`src/rtl/regfile_pkg.sv`:
```
// Shared definitions for the register-file write-port arbiter.
//   DEF_REG_ADDR_WIDTH : default register index width
//   DEF_DATA_WIDTH     : default register data width
//   arb_state_t        : arbiter FSM state (CLEAR, RUN)
package regfile_pkg;

    localparam int DEF_REG_ADDR_WIDTH = 4;
    localparam int DEF_DATA_WIDTH     = 8;

    typedef enum logic [0:0] {
        CLEAR = 1'b0,
        RUN   = 1'b1
    } arb_state_t;

endpackage

```
`src/rtl/rr_arbiter.sv`:
```
// Combinational round-robin arbiter, reusable for any shared port.
// Ports:
//   req_valid [NUM_REQ]     : pending request per requester
//   rr_ptr    [IDX_W]       : index searched first (highest priority this cycle)
//   grant     [NUM_REQ]     : one-hot grant (all zero when nothing is valid)
//   grant_idx [IDX_W]       : index of the granted requester
//   any_grant                : some requester was granted
module rr_arbiter #(
    parameter int NUM_REQ = 2
) (
    input  logic [NUM_REQ-1:0]         req_valid,
    input  logic [$clog2(NUM_REQ)-1:0] rr_ptr,
    output logic [NUM_REQ-1:0]         grant,
    output logic [$clog2(NUM_REQ)-1:0] grant_idx,
    output logic                       any_grant
);

    localparam int IDX_W = $clog2(NUM_REQ);

    // One extra bit so rr_ptr + k can be wrapped without overflow.
    logic [IDX_W:0]   idx_ext;
    logic [IDX_W-1:0] idx;

    always_comb begin
        grant     = '0;
        grant_idx = '0;
        any_grant = 1'b0;
        idx_ext   = '0;
        idx       = '0;
        for (int k = 0; k < NUM_REQ; k++) begin
            idx_ext = {1'b0, rr_ptr} + (IDX_W + 1)'(k);
            if (idx_ext >= (IDX_W + 1)'(NUM_REQ)) begin
                idx_ext = idx_ext - (IDX_W + 1)'(NUM_REQ);
            end
            idx = idx_ext[IDX_W-1:0];
            if (!any_grant && req_valid[idx]) begin
                any_grant  = 1'b1;
                grant[idx] = 1'b1;
                grant_idx  = idx;
            end
        end
    end

endmodule

```
`src/rtl/regfile_write_arbiter.sv`:
```
// Shares the single register_file write port between NUM_REQ writeback
// requesters using round-robin arbitration and a valid/ready handshake.
// An accepted request appears on write_en/regw/dataw/grant_id one cycle later.
//
// Optional feature: define REGFILE_ARB_CLEAR_EN to walk every register to
// zero after each reset before any grant is issued (busy high meanwhile).
//
// Ports:
//   clk        : clock, rising edge
//   rst        : asynchronous active-high reset
//   req_valid  : per-requester write pending
//   req_addr   : per-requester destination register
//   req_data   : per-requester write data
//   req_ready  : one-hot grant, combinational (transfer = valid & ready)
//   write_en   : register_file write enable (registered)
//   regw       : register_file write index (registered)
//   dataw      : register_file write data (registered)
//   grant_id   : requester behind the current write (registered)
//   busy       : clear sequence running, no grants
//
// state | meaning
// CLEAR | issuing zero-writes to every register, requesters held off
// RUN   | round-robin arbitration of writeback requests
module regfile_write_arbiter
    import regfile_pkg::*;
#(
    parameter int NUM_REQ        = 2,
    parameter int REG_ADDR_WIDTH = DEF_REG_ADDR_WIDTH,
    parameter int DATA_WIDTH     = DEF_DATA_WIDTH
) (
    input  logic                                     clk,
    input  logic                                     rst,
    input  logic [NUM_REQ-1:0]                       req_valid,
    input  logic [NUM_REQ-1:0][REG_ADDR_WIDTH-1:0]   req_addr,
    input  logic [NUM_REQ-1:0][DATA_WIDTH-1:0]       req_data,
    output logic [NUM_REQ-1:0]                       req_ready,
    output logic                                     write_en,
    output logic [REG_ADDR_WIDTH-1:0]                regw,
    output logic [DATA_WIDTH-1:0]                    dataw,
    output logic [$clog2(NUM_REQ)-1:0]               grant_id,
    output logic                                     busy
);

    localparam int IDX_W = $clog2(NUM_REQ);

    arb_state_t                state;
    logic [IDX_W-1:0]          rr_ptr;
    logic [NUM_REQ-1:0]        grant;
    logic [IDX_W-1:0]          grant_idx;
    logic                      any_grant;
    logic                      run_en;
    logic                      clr_done;
    logic [REG_ADDR_WIDTH-1:0] clr_addr;

    rr_arbiter #(
        .NUM_REQ   (NUM_REQ)
    ) u_rr_arbiter (
        .req_valid (req_valid),
        .rr_ptr    (rr_ptr),
        .grant     (grant),
        .grant_idx (grant_idx),
        .any_grant (any_grant)
    );

    // Reset gates the grant directly so no transfer can be taken while
    // rst is high, even in builds where the reset state is RUN.
    assign run_en    = (state == RUN) && !rst;
    assign req_ready = run_en ? grant : '0;

`ifdef REGFILE_ARB_CLEAR_EN
    localparam arb_state_t RESET_STATE = CLEAR;

    // The extra MSB marks that all NUM_REGS zero-writes have been issued.
    logic [REG_ADDR_WIDTH:0] clr_cnt;

    always_ff @(posedge clk or posedge rst) begin
        if (rst) begin
            clr_cnt <= '0;
        end else if (state == CLEAR && !clr_done) begin
            clr_cnt <= clr_cnt + (REG_ADDR_WIDTH + 1)'(1);
        end
    end

    assign clr_done = clr_cnt[REG_ADDR_WIDTH];
    assign clr_addr = clr_cnt[REG_ADDR_WIDTH-1:0];
    assign busy     = (state == CLEAR);
`else
    localparam arb_state_t RESET_STATE = RUN;

    assign clr_done = 1'b1;
    assign clr_addr = '0;
    assign busy     = 1'b0;
`endif

    always_ff @(posedge clk or posedge rst) begin
        if (rst) begin
            state    <= RESET_STATE;
            rr_ptr   <= '0;
            write_en <= 1'b0;
            regw     <= '0;
            dataw    <= '0;
            grant_id <= '0;
        end else begin
            case (state)
                CLEAR: begin
                    if (clr_done) begin
                        write_en <= 1'b0;
                        state    <= RUN;
                    end else begin
                        write_en <= 1'b1;
                        regw     <= clr_addr;
                        dataw    <= '0;
                    end
                end
                default: begin
                    // regw/dataw keep their last value on idle cycles.
                    write_en <= any_grant;
                    if (any_grant) begin
                        regw     <= req_addr[grant_idx];
                        dataw    <= req_data[grant_idx];
                        grant_id <= grant_idx;
                        rr_ptr   <= (grant_idx == IDX_W'(NUM_REQ - 1)) ? '0
                                                                       : grant_idx + IDX_W'(1);
                    end
                end
            endcase
        end
    end

endmodule

```
`config.mk`:
```
export PLATFORM = ihp-sg13g2
export DESIGN_NAME = regfile_write_arbiter
export DESIGN_NICKNAME = d
export VERILOG_FILES = /design/src/rtl/regfile_pkg.sv /design/src/rtl/rr_arbiter.sv /design/src/rtl/regfile_write_arbiter.sv
export SDC_FILE = /design/constraint.sdc
export NUM_CORES = 1
export LEC_CHECK = 0
export BUFFER_PORTS_ARGS = -buffer_cell sg13g2_buf_4
export CAP_MARGIN = 5
export CORE_AREA = 22 22 85 88
export DETAILED_ROUTE_END_ITERATION = 10
export DIE_AREA = 0 0 107 110
export PLACE_DENSITY = 0.76
export SLEW_MARGIN = 30
export SYNTH_ARGS = -nofsm -noshare
export SYNTH_HDL_FRONTEND = slang
export SYNTH_HIERARCHICAL = 1
export SYNTH_SLANG_ARGS = --single-unit
```
`constraint.sdc`:
```
create_clock -name clk -period 1.2 [get_ports clk]
set_input_delay 0.18 -clock clk [delete_from_list [all_inputs] [get_ports clk]]
set_output_delay 0.18 -clock clk [all_outputs]
set_load 0.03 [all_outputs]
```
==> flow_summary.toml, run 1 <==
[status]
outcome = "completed"

[clock_network]
cts_tree = "done"
ctsHtreeMaxLevel = 2
cts_max_path_buffers = 2
numCtsBuffers = 5
worst_skew_pair.late_latency_ns = 0.18
cts.root.buffer_cell = "sg13g2_buf_2"
path_clk_slew_ns = 0.05
cts.sinks = 15
post-cts-setup-buffers = 0

[drt]
dr.pass1.iters = 3
drt_initial_violations = 21
vias_per_cell = 5.14
drt_wl_total_mm = 3.21
post-route-drc-count = 0
drt_antenna_net_count = 0
wl_per_cell_um = 30.8
via_count = 535

[synth]
synth_ff_type = "sg13g2_dfrbpq_1"
netlist_top_cells_area = "sg13g2_dfrbpq_1 (54%), sg13g2_mux2_1 (28%), sg13g2_mux2_2 (7.3%)"
synth_largest_type_area_fraction_pct = 53.7
post_synth_inst_count = 55
yosys.area.top_type = "sg13g2_dfrbpq_1"
post-synth-top-count-cell = "sg13g2_mux2_1"
post_synth_most_frequent_cells = "sg13g2_mux2_1 (21), sg13g2_dfrbpq_1 (15), sg13g2_mux2_2 (5), sg13g2_inv_1 (3)"
yosys.area_share.simple_pct = 3.32
mappedNetlistNets = 83
synth.area.mux_share_pct = 35.1
synth.cell_area_sq_um = 1370
synth.lib_cells_used.distinct = 13
synth_area_per_cell_sq_um = 24.9
synth-compound-area-share_pct = 0.663
synth_xor_xnor_area_share_pct = 0
yosys_register_bits = 15
combinational_family_with_the_most_area_after_synthesis = "multiplexers"
synth_warn = 4
synth.yosys.seq_area_share_pct = 53.7

[job]
max-cap-violations = 0

[worst_setup_path]
path_cells = "nand2b_1, and2_2, nor2b_1, buf_4"
reg2reg_slack_ns = 0.22
reg2reg_to = "dataw[3]$_DFFE_PP0P_"
worstSetupPathType = "flip-flop to output pin"
path_delay_family = "simple AND/OR/NAND/NOR gates"
timing.critical_path.required_ns = 1.02
crit_buf_inv = 1
largest_stage_delay_worst_path_ns = 0.21
kind_of_start_point_of_the_critical_path = "flip-flop"
rr_worst_depth = 5
worst_setup_path_end_kind = "output pin"
crit_path_max_fanout = 8
critical_path_arrival_ns = 0.89
cell_with_the_biggest_individual_delay_on_the_critical_path = "sg13g2_dfrbpq_1"
crit-reg2reg-launch = "rr_ptr$_DFFE_PP0P_"

[floorplan]
placementRows = 17
die_height_um = 110
dieWidth_um = 107
design.die.area_sq_um = 11800
start_util_pct = 33.9
pin_count = 45
design.core.area_sq_um = 4040
taps = 0

[global_route]
global_route_wire_length_before_repair_mm = 4.87
pin_count_of_the_biggest_net_entering_global_routing = 9
grt_pass1_vias = 616
grtUsageTotal_pct = 4.11
global_route.overflow_total = 0
metal4_usage_pct = 0
gr-max-usage-layer = "Metal2"
metal2_usage_pct = 10.3
initial_antenna_violation_count = 0
globalRoutemetal3Util_pct = 6.50

[timing]
final.setup.tns_ns = 0
timing.slew.headroom_pct = 91.6
max_slew.worst_pin.slew_ns = 0.212
period_share_pct = 89.6
rsz0062_at_grt = "no"
holdWs_ns = 0.288
min_period_ns = 1.07
report.final.setup_viol = 0
timing.final.hold_violations = 0
fmax_ghz = 0.931
max_fanout_violation_count = 0
finalMaxSlewViolations = 0
finClkSkew_ns = 0.00392

[min_path]
worst_min_delay_path_class = "input port to flip-flop"
hp-start = "req_data[13]"
holdPathStages = 3
min_delay_worst_endpoint = "dataw[5]$_DFFE_PP0P_"

[pwr]
leakagePower_nw = 144
power_density_of_the_placed_cells_nw_per_um2 = 605
vdd_drop_max_mv = 2.97
total_power_mw = 1.22

[placed_design]
hpwlAfterDp_mm = 2.77
gp_routability_congestion = 0.559
number_of_buffers_added_on_ports = 43
dpl-instance-area_sq_um = 1970

[layout]
area_growth_syn_to_layout_pct = 47.9
nNetsFinal = 133
layout.core_utilization_pct = 50.1
antenna-diode-count = 0
fin_area_sq_um = 2020
drive_above_1_share_pct = 53.8
cells by family after synthesis:
family,Yosys count
simple gates,5
mux,26
compound gates,1
flops,15
other cells,1
buf+inv,7
registers in the layout, summed over array words and instances (netlist names):
| register | flops |
|---|---|
| regw | 4 |
| grant_id | 1 |
| rr_ptr | 1 |
| dataw | 8 |
| write_en | 1 |
worst register-to-register path, stage delays in order (launching register included):
cell and delay [ns]:
sg13g2_dfrbpq_1 0.21, sg13g2_nand2b_1 0.08, sg13g2_and2_2 0.17, sg13g2_buf_8 0.12
sg13g2_mux2_1 0.16, sg13g2_mux2_1 0.12
final cells by class:
cell class                 instances  area [sq um]
inverter                           3          16.3
multi-input combinational         32           537
fill                             229          2020
timing repair buffer              47           677
clock buffer                       5          45.4
clock inverter                     1          5.44
sequential                        15           735
tie                                1          7.26
per-layer routing:
metal / vias to the layer above / wire (um)
Metal3: 0 / 1460
Metal4: 0 / 0
Metal1: 301 / -
Metal2: 234 / 1750
Metal5: - / 0
timing repair:
item                       in CTS  in global routing
setup endpoints to repair       0                  1
hold buffers                    0                  0
resized for setup               0                  1
power by group:
part           switching, mW  total [mW]  internal, mW
Combinational          0.115       0.281         0.166
Sequential            0.0212       0.748         0.727
Clock                  0.111       0.196        0.0847
Total                  0.247        1.22         0.977
layout by cell type, fill, tap and decap left out, drive strengths merged:
| master | netlist | layout |
|---|---|---|
| a21oi | 1 | 1 |
| and2 | 1 | 1 |
| buf | 4 | 52 |
| dfrbpq | 15 | 15 |
| inv | 3 | 4 |
| mux2 | 26 | 26 |
| nand2b | 1 | 1 |
| nor2b | 2 | 2 |
| or2 | 1 | 1 |
| tielo | 1 | 1 |
metrics by stage:
step	worst slack, ns	cells
after CTS	0.0333	104
after global routing	0.0446	104
after detailed placement	0.141	98
after global placement	0.159	98
final	0.125	104
after floorplan	0.244	55
how the worst max path moves through the flow:
stage                       startpoint                   to  slack [ns]  cells after the start
floorplan           rr_ptr$_DFFE_PP0P_         req_ready[1]        0.24                      4
global placement          req_valid[0]  regw[3]$_DFFE_PP0P_        0.16                      6
detailed placement        req_valid[0]  regw[3]$_DFFE_PP0P_        0.14                      6
CTS                 rr_ptr$_DFFE_PP0P_         req_ready[1]        0.03                      4
global route        rr_ptr$_DFFE_PP0P_         req_ready[1]        0.04                      4
finish              rr_ptr$_DFFE_PP0P_         req_ready[1]        0.13                      4
Power figures use the tool's default switching activity.
==> inputs of run 2 (changes only) <==
--- a/config.mk
+++ b/config.mk
@@ -8,6 +8,7 @@
 export BUFFER_PORTS_ARGS = -buffer_cell sg13g2_buf_4
 export CAP_MARGIN = 5
 export CORE_AREA = 22 22 85 88
+export CTS_BUF_LIST = sg13g2_buf_16
 export DETAILED_ROUTE_END_ITERATION = 10
 export DIE_AREA = 0 0 107 110
 export PLACE_DENSITY = 0.76
==> run 2 against run 1 <==
Worst hold slack gained 0.031 ns. Combinational power is essentially flat. Power rose by 49%. Critical path depth stayed put. Sequential share of layout area is 3.0 points lower. Clock power rose to 4.0 times the previous value. Utilization rose by 4.4 points. Cell area rose by 8.9%. Fmax shrank 0.33%. Final cell count unchanged. Setup slack worse by 0.0035 ns. First-iteration DRC count decreased by 24%.
==> flow_summary.toml, run 2 (synthesized netlist as in run 1, its figures left out) <==
[min_path]
worst_min_delay_path_class = "flip-flop to flip-flop"
min_delay_worst_endpoint = "dataw[6]$_DFFE_PP0P_"
hp-start = "dataw[6]$_DFFE_PP0P_"
holdPathStages = 1

[drt]
vias_per_cell = 5.05
wl_per_cell_um = 30.8
drt_antenna_net_count = 0
post-route-drc-count = 0
drt_wl_total_mm = 3.21
dr.pass1.iters = 3
via_count = 525
drt_initial_violations = 16

[pwr]
power_density_of_the_placed_cells_nw_per_um2 = 826
leakagePower_nw = 138
vdd_drop_max_mv = 4.66

[layout]
layout_top_registers = "dataw: 8 flops, regw: 4 flops"
layout.cells.most_common = "sg13g2_buf_4"
max_flop_register = "dataw"
stdcell_count = 104
most-common-layout-cells = "sg13g2_buf_4 (44), sg13g2_mux2_1 (21), sg13g2_dfrbpq_1 (15), sg13g2_mux2_2 (5), sg13g2_buf_16 (5)"
area_growth_syn_to_layout_pct = 61.0
fin_area_sq_um = 2200
antenna-diode-count = 0
nNetsFinal = 133
drive_above_1_share_pct = 52.9
largest_register_ff_count = 8

[worst_setup_path]
reg2reg_slack_ns = 0.16
timing.critical_path.required_ns = 1.02
worstSetupPathType = "flip-flop to output pin"
crit-reg2reg-launch = "rr_ptr$_DFFE_PP0P_"
critical_path_arrival_ns = 0.90
kind_of_start_point_of_the_critical_path = "flip-flop"
reg2reg_to = "dataw[3]$_DFFE_PP0P_"
crit_path_max_fanout = 8
worst_setup_path_end_kind = "output pin"
rr_worst_depth = 5

[placed_design]
number_of_buffers_added_on_ports = 43
hpwlAfterDp_mm = 2.77
post-place-ws_ns = 0.141
dp.cells = 98
dpl-instance-area_sq_um = 1970
gp_routability_congestion = 0.559

[timing]
max_fanout_violation_count = 0
timing.slew.headroom_pct = 91.6
fmax_ghz = 0.928
timing.final.hold_violations = 0
finalMaxSlewViolations = 0
final.setup.tns_ns = 0
max_slew.worst_pin.slew_ns = 0.212
min_period_ns = 1.08
rsz0062_at_grt = "no"
report.final.setup_viol = 0
finClkSkew_ns = 0.00102
period_share_pct = 89.8
setup_ws_ns = 0.122

[global_route]
global_route_wire_length_before_repair_mm = 4.87
grtUsageTotal_pct = 4.12
grt_pass1_vias = 612
global_route.overflow_total = 0
pin_count_of_the_biggest_net_entering_global_routing = 9
initial_antenna_violation_count = 0

[floorplan]
die_height_um = 110
design.die.area_sq_um = 11800
dieWidth_um = 107
start_util_pct = 33.9
pin_count = 45
taps = 0
design.core.area_sq_um = 4040
placementRows = 17

[clock_network]
numCtsBuffers = 5
ctsResizeCount = 0
cts.hold.buffers_added = 0
post-cts-setup-buffers = 0
cts_max_path_buffers = 2
cts_tree = "done"
worst_skew_pair.late_latency_ns = 0.13
ctsHtreeMaxLevel = 2
cts.sinks = 15
path_clk_slew_ns = 0.02
cts.root.buffer_cell = "sg13g2_buf_16"

[job]
max-cap-violations = 0

[status]
outcome = "completed"
[run 2: worst max path at each step]
stage	startpoint	end	slack, ns	cells after the start
3_5_place_dp	req_valid[0]	regw[3]$_DFFE_PP0P_	0.14	6
4_1_cts	rr_ptr$_DFFE_PP0P_	req_ready[1]	0.11	4
5_1_grt	rr_ptr$_DFFE_PP0P_	req_ready[1]	0.05	4
6_report	rr_ptr$_DFFE_PP0P_	req_ready[1]	0.12	4
3_3_place_gp	req_valid[0]	regw[3]$_DFFE_PP0P_	0.16	6
2_1_floorplan	rr_ptr$_DFFE_PP0P_	req_ready[1]	0.24	4
[run 2: critical path, stage by stage (launching register included)]
cell,delay [ns]
sg13g2_dfrbpq_1,0.19
sg13g2_nand2b_1,0.08
sg13g2_and2_1,0.22
sg13g2_nor2b_1,0.15
sg13g2_buf_4,0.12
[run 2: through the flow]
stage,total power [mW],hold slack [ns],util [%]
2_1_floorplan,0.907,0.308,-
3_3_place_gp,1.04,0.311,48.8
3_5_place_dp,1.04,0.313,48.8
4_1_cts,1.84,0.322,54.5
5_1_grt,1.87,0.337,54.5
6_report,1.82,0.319,54.5
[run 2: power by group]
group | switching [mW] | internal (mW)
sequential | 0.0216 | 0.731
clock | 0.179 | 0.607
combinational | 0.115 | 0.165
[run 2: final cells by class]
| cell class | instances | area [sq um] |
|---|---|---|
| Multi-Input combinational cell | 32 | 535 |
| Clock inverter | 1 | 5.44 |
| Sequential cell | 15 | 735 |
| Inverter | 3 | 16.3 |
| Timing Repair Buffer | 47 | 677 |
| Tie cell | 1 | 7.26 |
| Clock buffer | 5 | 227 |
| Fill cell | 217 | 1840 |
[run 2: metal layers]
metal | share of wire (%) | global-route usage (%) | routed length (um) | up-vias
Metal5 | 0 | 0 | 0 | -
Metal4 | 0 | 0 | 0 | 0
Metal3 | 45 | 6.27 | 1440 | 0
Metal2 | 55 | 10.7 | 1770 | 225
Metal1 | - | - | - | 300
==> inputs of run 3 (changes only) <==
--- a/config.mk
+++ b/config.mk
@@ -5,13 +5,15 @@
 export SDC_FILE = /design/constraint.sdc
 export NUM_CORES = 1
 export LEC_CHECK = 0
+export ABC_AREA = 1
 export BUFFER_PORTS_ARGS = -buffer_cell sg13g2_buf_4
 export CAP_MARGIN = 5
 export CORE_AREA = 22 22 85 88
 export CTS_BUF_LIST = sg13g2_buf_16
 export DETAILED_ROUTE_END_ITERATION = 10
 export DIE_AREA = 0 0 107 110
-export PLACE_DENSITY = 0.76
+export GPL_TIMING_DRIVEN = 0
+export PLACE_DENSITY = 0.8
 export SLEW_MARGIN = 30
 export SYNTH_ARGS = -nofsm -noshare
 export SYNTH_HDL_FRONTEND = slang
==> run 3 against run 2 <==
Cell area rose by 11%. Sequential share of layout area fell by 3.3 points. First-iteration DRC count rose to 3.0 times the previous value. Combinational power rose by 17%. Fmax fell by 4.7%. Non-clock buffer count rose by 12. Flip-flop and latch count did not move. Clock skew barely moved. Critical path depth rose by 5. Routed wire length rose by 23%. Global-route usage rose by 0.79 points. Via count rose by 48%. Highest routed layer is now Metal4.
==> flow_summary.toml, run 3 <==
[drt]
post-route-drc-count = 0
wl_per_cell_um = 27.1
drt_antenna_net_count = 0
via_count = 775
drt_wl_total_mm = 3.93
drt_initial_violations = 48
dr.pass1.iters = 4
vias_per_cell = 5.34

[synth]
yosys_register_bits = 15
synth_xor_xnor_area_share_pct = 0
combinational_family_with_the_most_area_after_synthesis = "simple AND/OR/NAND/NOR gates"
synth_largest_type_area_fraction_pct = 48.0
synth.lib_cells_used.distinct = 17
synth.cell_area_sq_um = 1530
synth_ff_type = "sg13g2_dfrbpq_1"
synth_area_per_cell_sq_um = 17.4
synth_warn = 4
post_synth_inst_count = 88
post_synth_most_frequent_cells = "sg13g2_nand3_1 (36), sg13g2_dfrbpq_1 (15), sg13g2_nand2_2 (13)"
synth.yosys.seq_area_share_pct = 48.0
yosys.area_share.simple_pct = 34.9
synth.area.mux_share_pct = 0
synth-compound-area-share_pct = 1.54
mappedNetlistNets = 116
netlist_top_cells_area = "sg13g2_dfrbpq_1 (48%), sg13g2_nand3_1 (21%), sg13g2_nand2_2 (9.3%)"
post-synth-top-count-cell = "sg13g2_nand3_1"
yosys.area.top_type = "sg13g2_dfrbpq_1"

[floorplan]
pin_count = 45
taps = 0
die_height_um = 110
start_util_pct = 37.9
design.die.area_sq_um = 11800
design.core.area_sq_um = 4040
dieWidth_um = 107
placementRows = 17

[worst_setup_path]
reg2reg_slack_ns = 0.19
timing.critical_path.required_ns = 1.21
crit_path_max_fanout = 8
path_cells = "buf_4, nand2b_1, buf_16, buf_2, inv_8, buf_16, buf_1, nand2_2, nand3_1"
kind_of_start_point_of_the_critical_path = "input port"
worstSetupPathType = "input port to flip-flop"
largest_stage_delay_worst_path_ns = 0.22
path_delay_family = "buffers and inverters"
worst_setup_path_end_kind = "flip-flop"
cell_with_the_biggest_individual_delay_on_the_critical_path = "sg13g2_buf_1"
critical_path_arrival_ns = 1.14
cp_common_cell = "sg13g2_buf_16"
crit_buf_inv = 6

[placed_design]
number_of_buffers_added_on_ports = 43
gp_routability_congestion = 0.508
hpwlAfterDp_mm = 3.33
dpl-instance-area_sq_um = 2210

[pwr]
power_density_of_the_placed_cells_nw_per_um2 = 775
leakagePower_nw = 125
total_power_mw = 1.90
vdd_drop_max_mv = 8.38

[layout]
layout.cells.most_common = "sg13g2_buf_4"
antenna-diode-count = 0
layout_top_registers = "dataw: 8 flops, regw: 4 flops"
layout.core_utilization_pct = 60.5
fin_area_sq_um = 2450
largest_register_ff_count = 8
fillerInstances = 214
drive_above_1_share_pct = 49.0
most-common-layout-cells = "sg13g2_buf_4 (43), sg13g2_nand3_1 (36), sg13g2_dfrbpq_1 (15), sg13g2_nand2_2 (13), sg13g2_buf_1 (9)"
area_growth_syn_to_layout_pct = 59.9
max_flop_register = "dataw"
nNetsFinal = 174

[clock_network]
ctsHtreeMaxLevel = 2
numCtsBuffers = 5
path_clk_slew_ns = 0.02
cts_tree = "done"
worst_skew_pair.late_latency_ns = 0.13
cts.root.buffer_cell = "sg13g2_buf_16"
cts_max_path_buffers = 2
cts.sinks = 15

[global_route]
pin_count_of_the_biggest_net_entering_global_routing = 9
grt_pass1_vias = 828
global_route_wire_length_before_repair_mm = 5.95
grtUsageTotal_pct = 4.92
initial_antenna_violation_count = 0
global_route.overflow_total = 0

[timing]
fmax_ghz = 0.884
min_period_ns = 1.13
max_slew.worst_pin.slew_ns = 0.254
rsz0062_at_grt = "no"
report.final.setup_viol = 0
finClkSkew_ns = 0.000578
max_fanout_violation_count = 0
period_share_pct = 94.3
finalMaxSlewViolations = 0
timing.slew.headroom_pct = 89.9
timing.final.hold_violations = 0

[min_path]
worst_min_delay_path_class = "input port to flip-flop"

[status]
outcome = "completed"

[job]
max-cap-violations = 0
-- run 3: cell count changes in the layout (fill, tap and decap cells not counted), sizes merged --
cell | before | now
nand3 | 0 | 36
mux2 | 26 | 0
nand2 | 0 | 16
buf | 52 | 64
inv | 4 | 6
and2 | 1 | 0
nor2 | 0 | 1
nor2b | 2 | 3
o21ai | 0 | 1
or2 | 1 | 0
-- run 3: logic make-up (layout without fill, tap and decap cells) --
logic type	count (synthesis)	count (layout)
buffers and inverters	13	70
other	1	1
AND/OR/NAND/NOR	57	57
flip-flops	15	15
AO/OA/AOI/OAI	2	2
-- run 3: power by group --
| group | internal [mW] | switching [mW] | total (mW) |
|---|---|---|---|
| registers | 0.747 | 0.0279 | 0.775 |
| clock network | 0.607 | 0.186 | 0.793 |
| logic | 0.168 | 0.159 | 0.327 |
| total | 1.52 | 0.373 | 1.90 |
-- run 3: through the flow --
stage / setup slack (ns) / instances / TNS (ns) / hold slack [ns]
after floorplan: 0.408 / 88 / 0 / 0.303
after global placement: 0.348 / 131 / 0 / 0.291
after detailed placement: -0.177 / 139 / -1.74 / 0.291
after CTS: 0.0771 / 145 / 0 / 0.235
after global routing: 0.00593 / 145 / 0 / 0.241
final: 0.0688 / 145 / 0 / 0.238
-- run 3: cell type report --
type	instances	area, sq um	share of cell area, %
multi-input cells	59	557	22.8
plain buffers	8	185	7.57
flip-flops and latches	15	735	30.0
repair buffers	51	684	28.0
tie cells	1	7.26	0.297
clock buffers	5	227	9.27
clock inverters	1	5.44	0.223
inverters	5	45.4	1.85
-- run 3: metal layers --
metal / wire length (um) / vias up / part of all wire [%] / global-route usage, %
Metal1: - / 422 / - / -
Metal5: 0 / - / 0 / 0
Metal3: 1500 / 9 / 38 / 6.53
Metal4: 83 / 0 / 2.1 / 0
Metal2: 2350 / 344 / 60 / 14.0
-- run 3: what timing repair did --
item,in CTS,in global routing
setup buffers,0,0
endpoints found under the setup margin,4,0
gates resized for setup,1,0
hold buffers,0,0
-- run 3: path summary, 6_finish.rpt --
check	from	to	cells past startpoint
worst max-delay path	req_valid[1]	dataw[1]$_DFFE_PP0P_	9
worst min-delay path	req_addr[2]	regw[2]$_DFFE_PP0P_	3
worst max register to register	rr_ptr$_DFFE_PP0P_	dataw[1]$_DFFE_PP0P_	7
worst min register to register	grant_id$_DFFE_PP0P_	grant_id$_DFFE_PP0P_	2
max in group asynchronous	rst	dataw[2]$_DFFE_PP0P_	4
min in group asynchronous	rst	dataw[6]$_DFFE_PP0P_	3
-- run 3: worst register-to-register path, delay by kind of cell (launching register included) --
kind | cells | stage delay, ns
DFF | 1 | 0.20
buffers and inverters | 3 | 0.35
and+or+nand+nor | 4 | 0.34
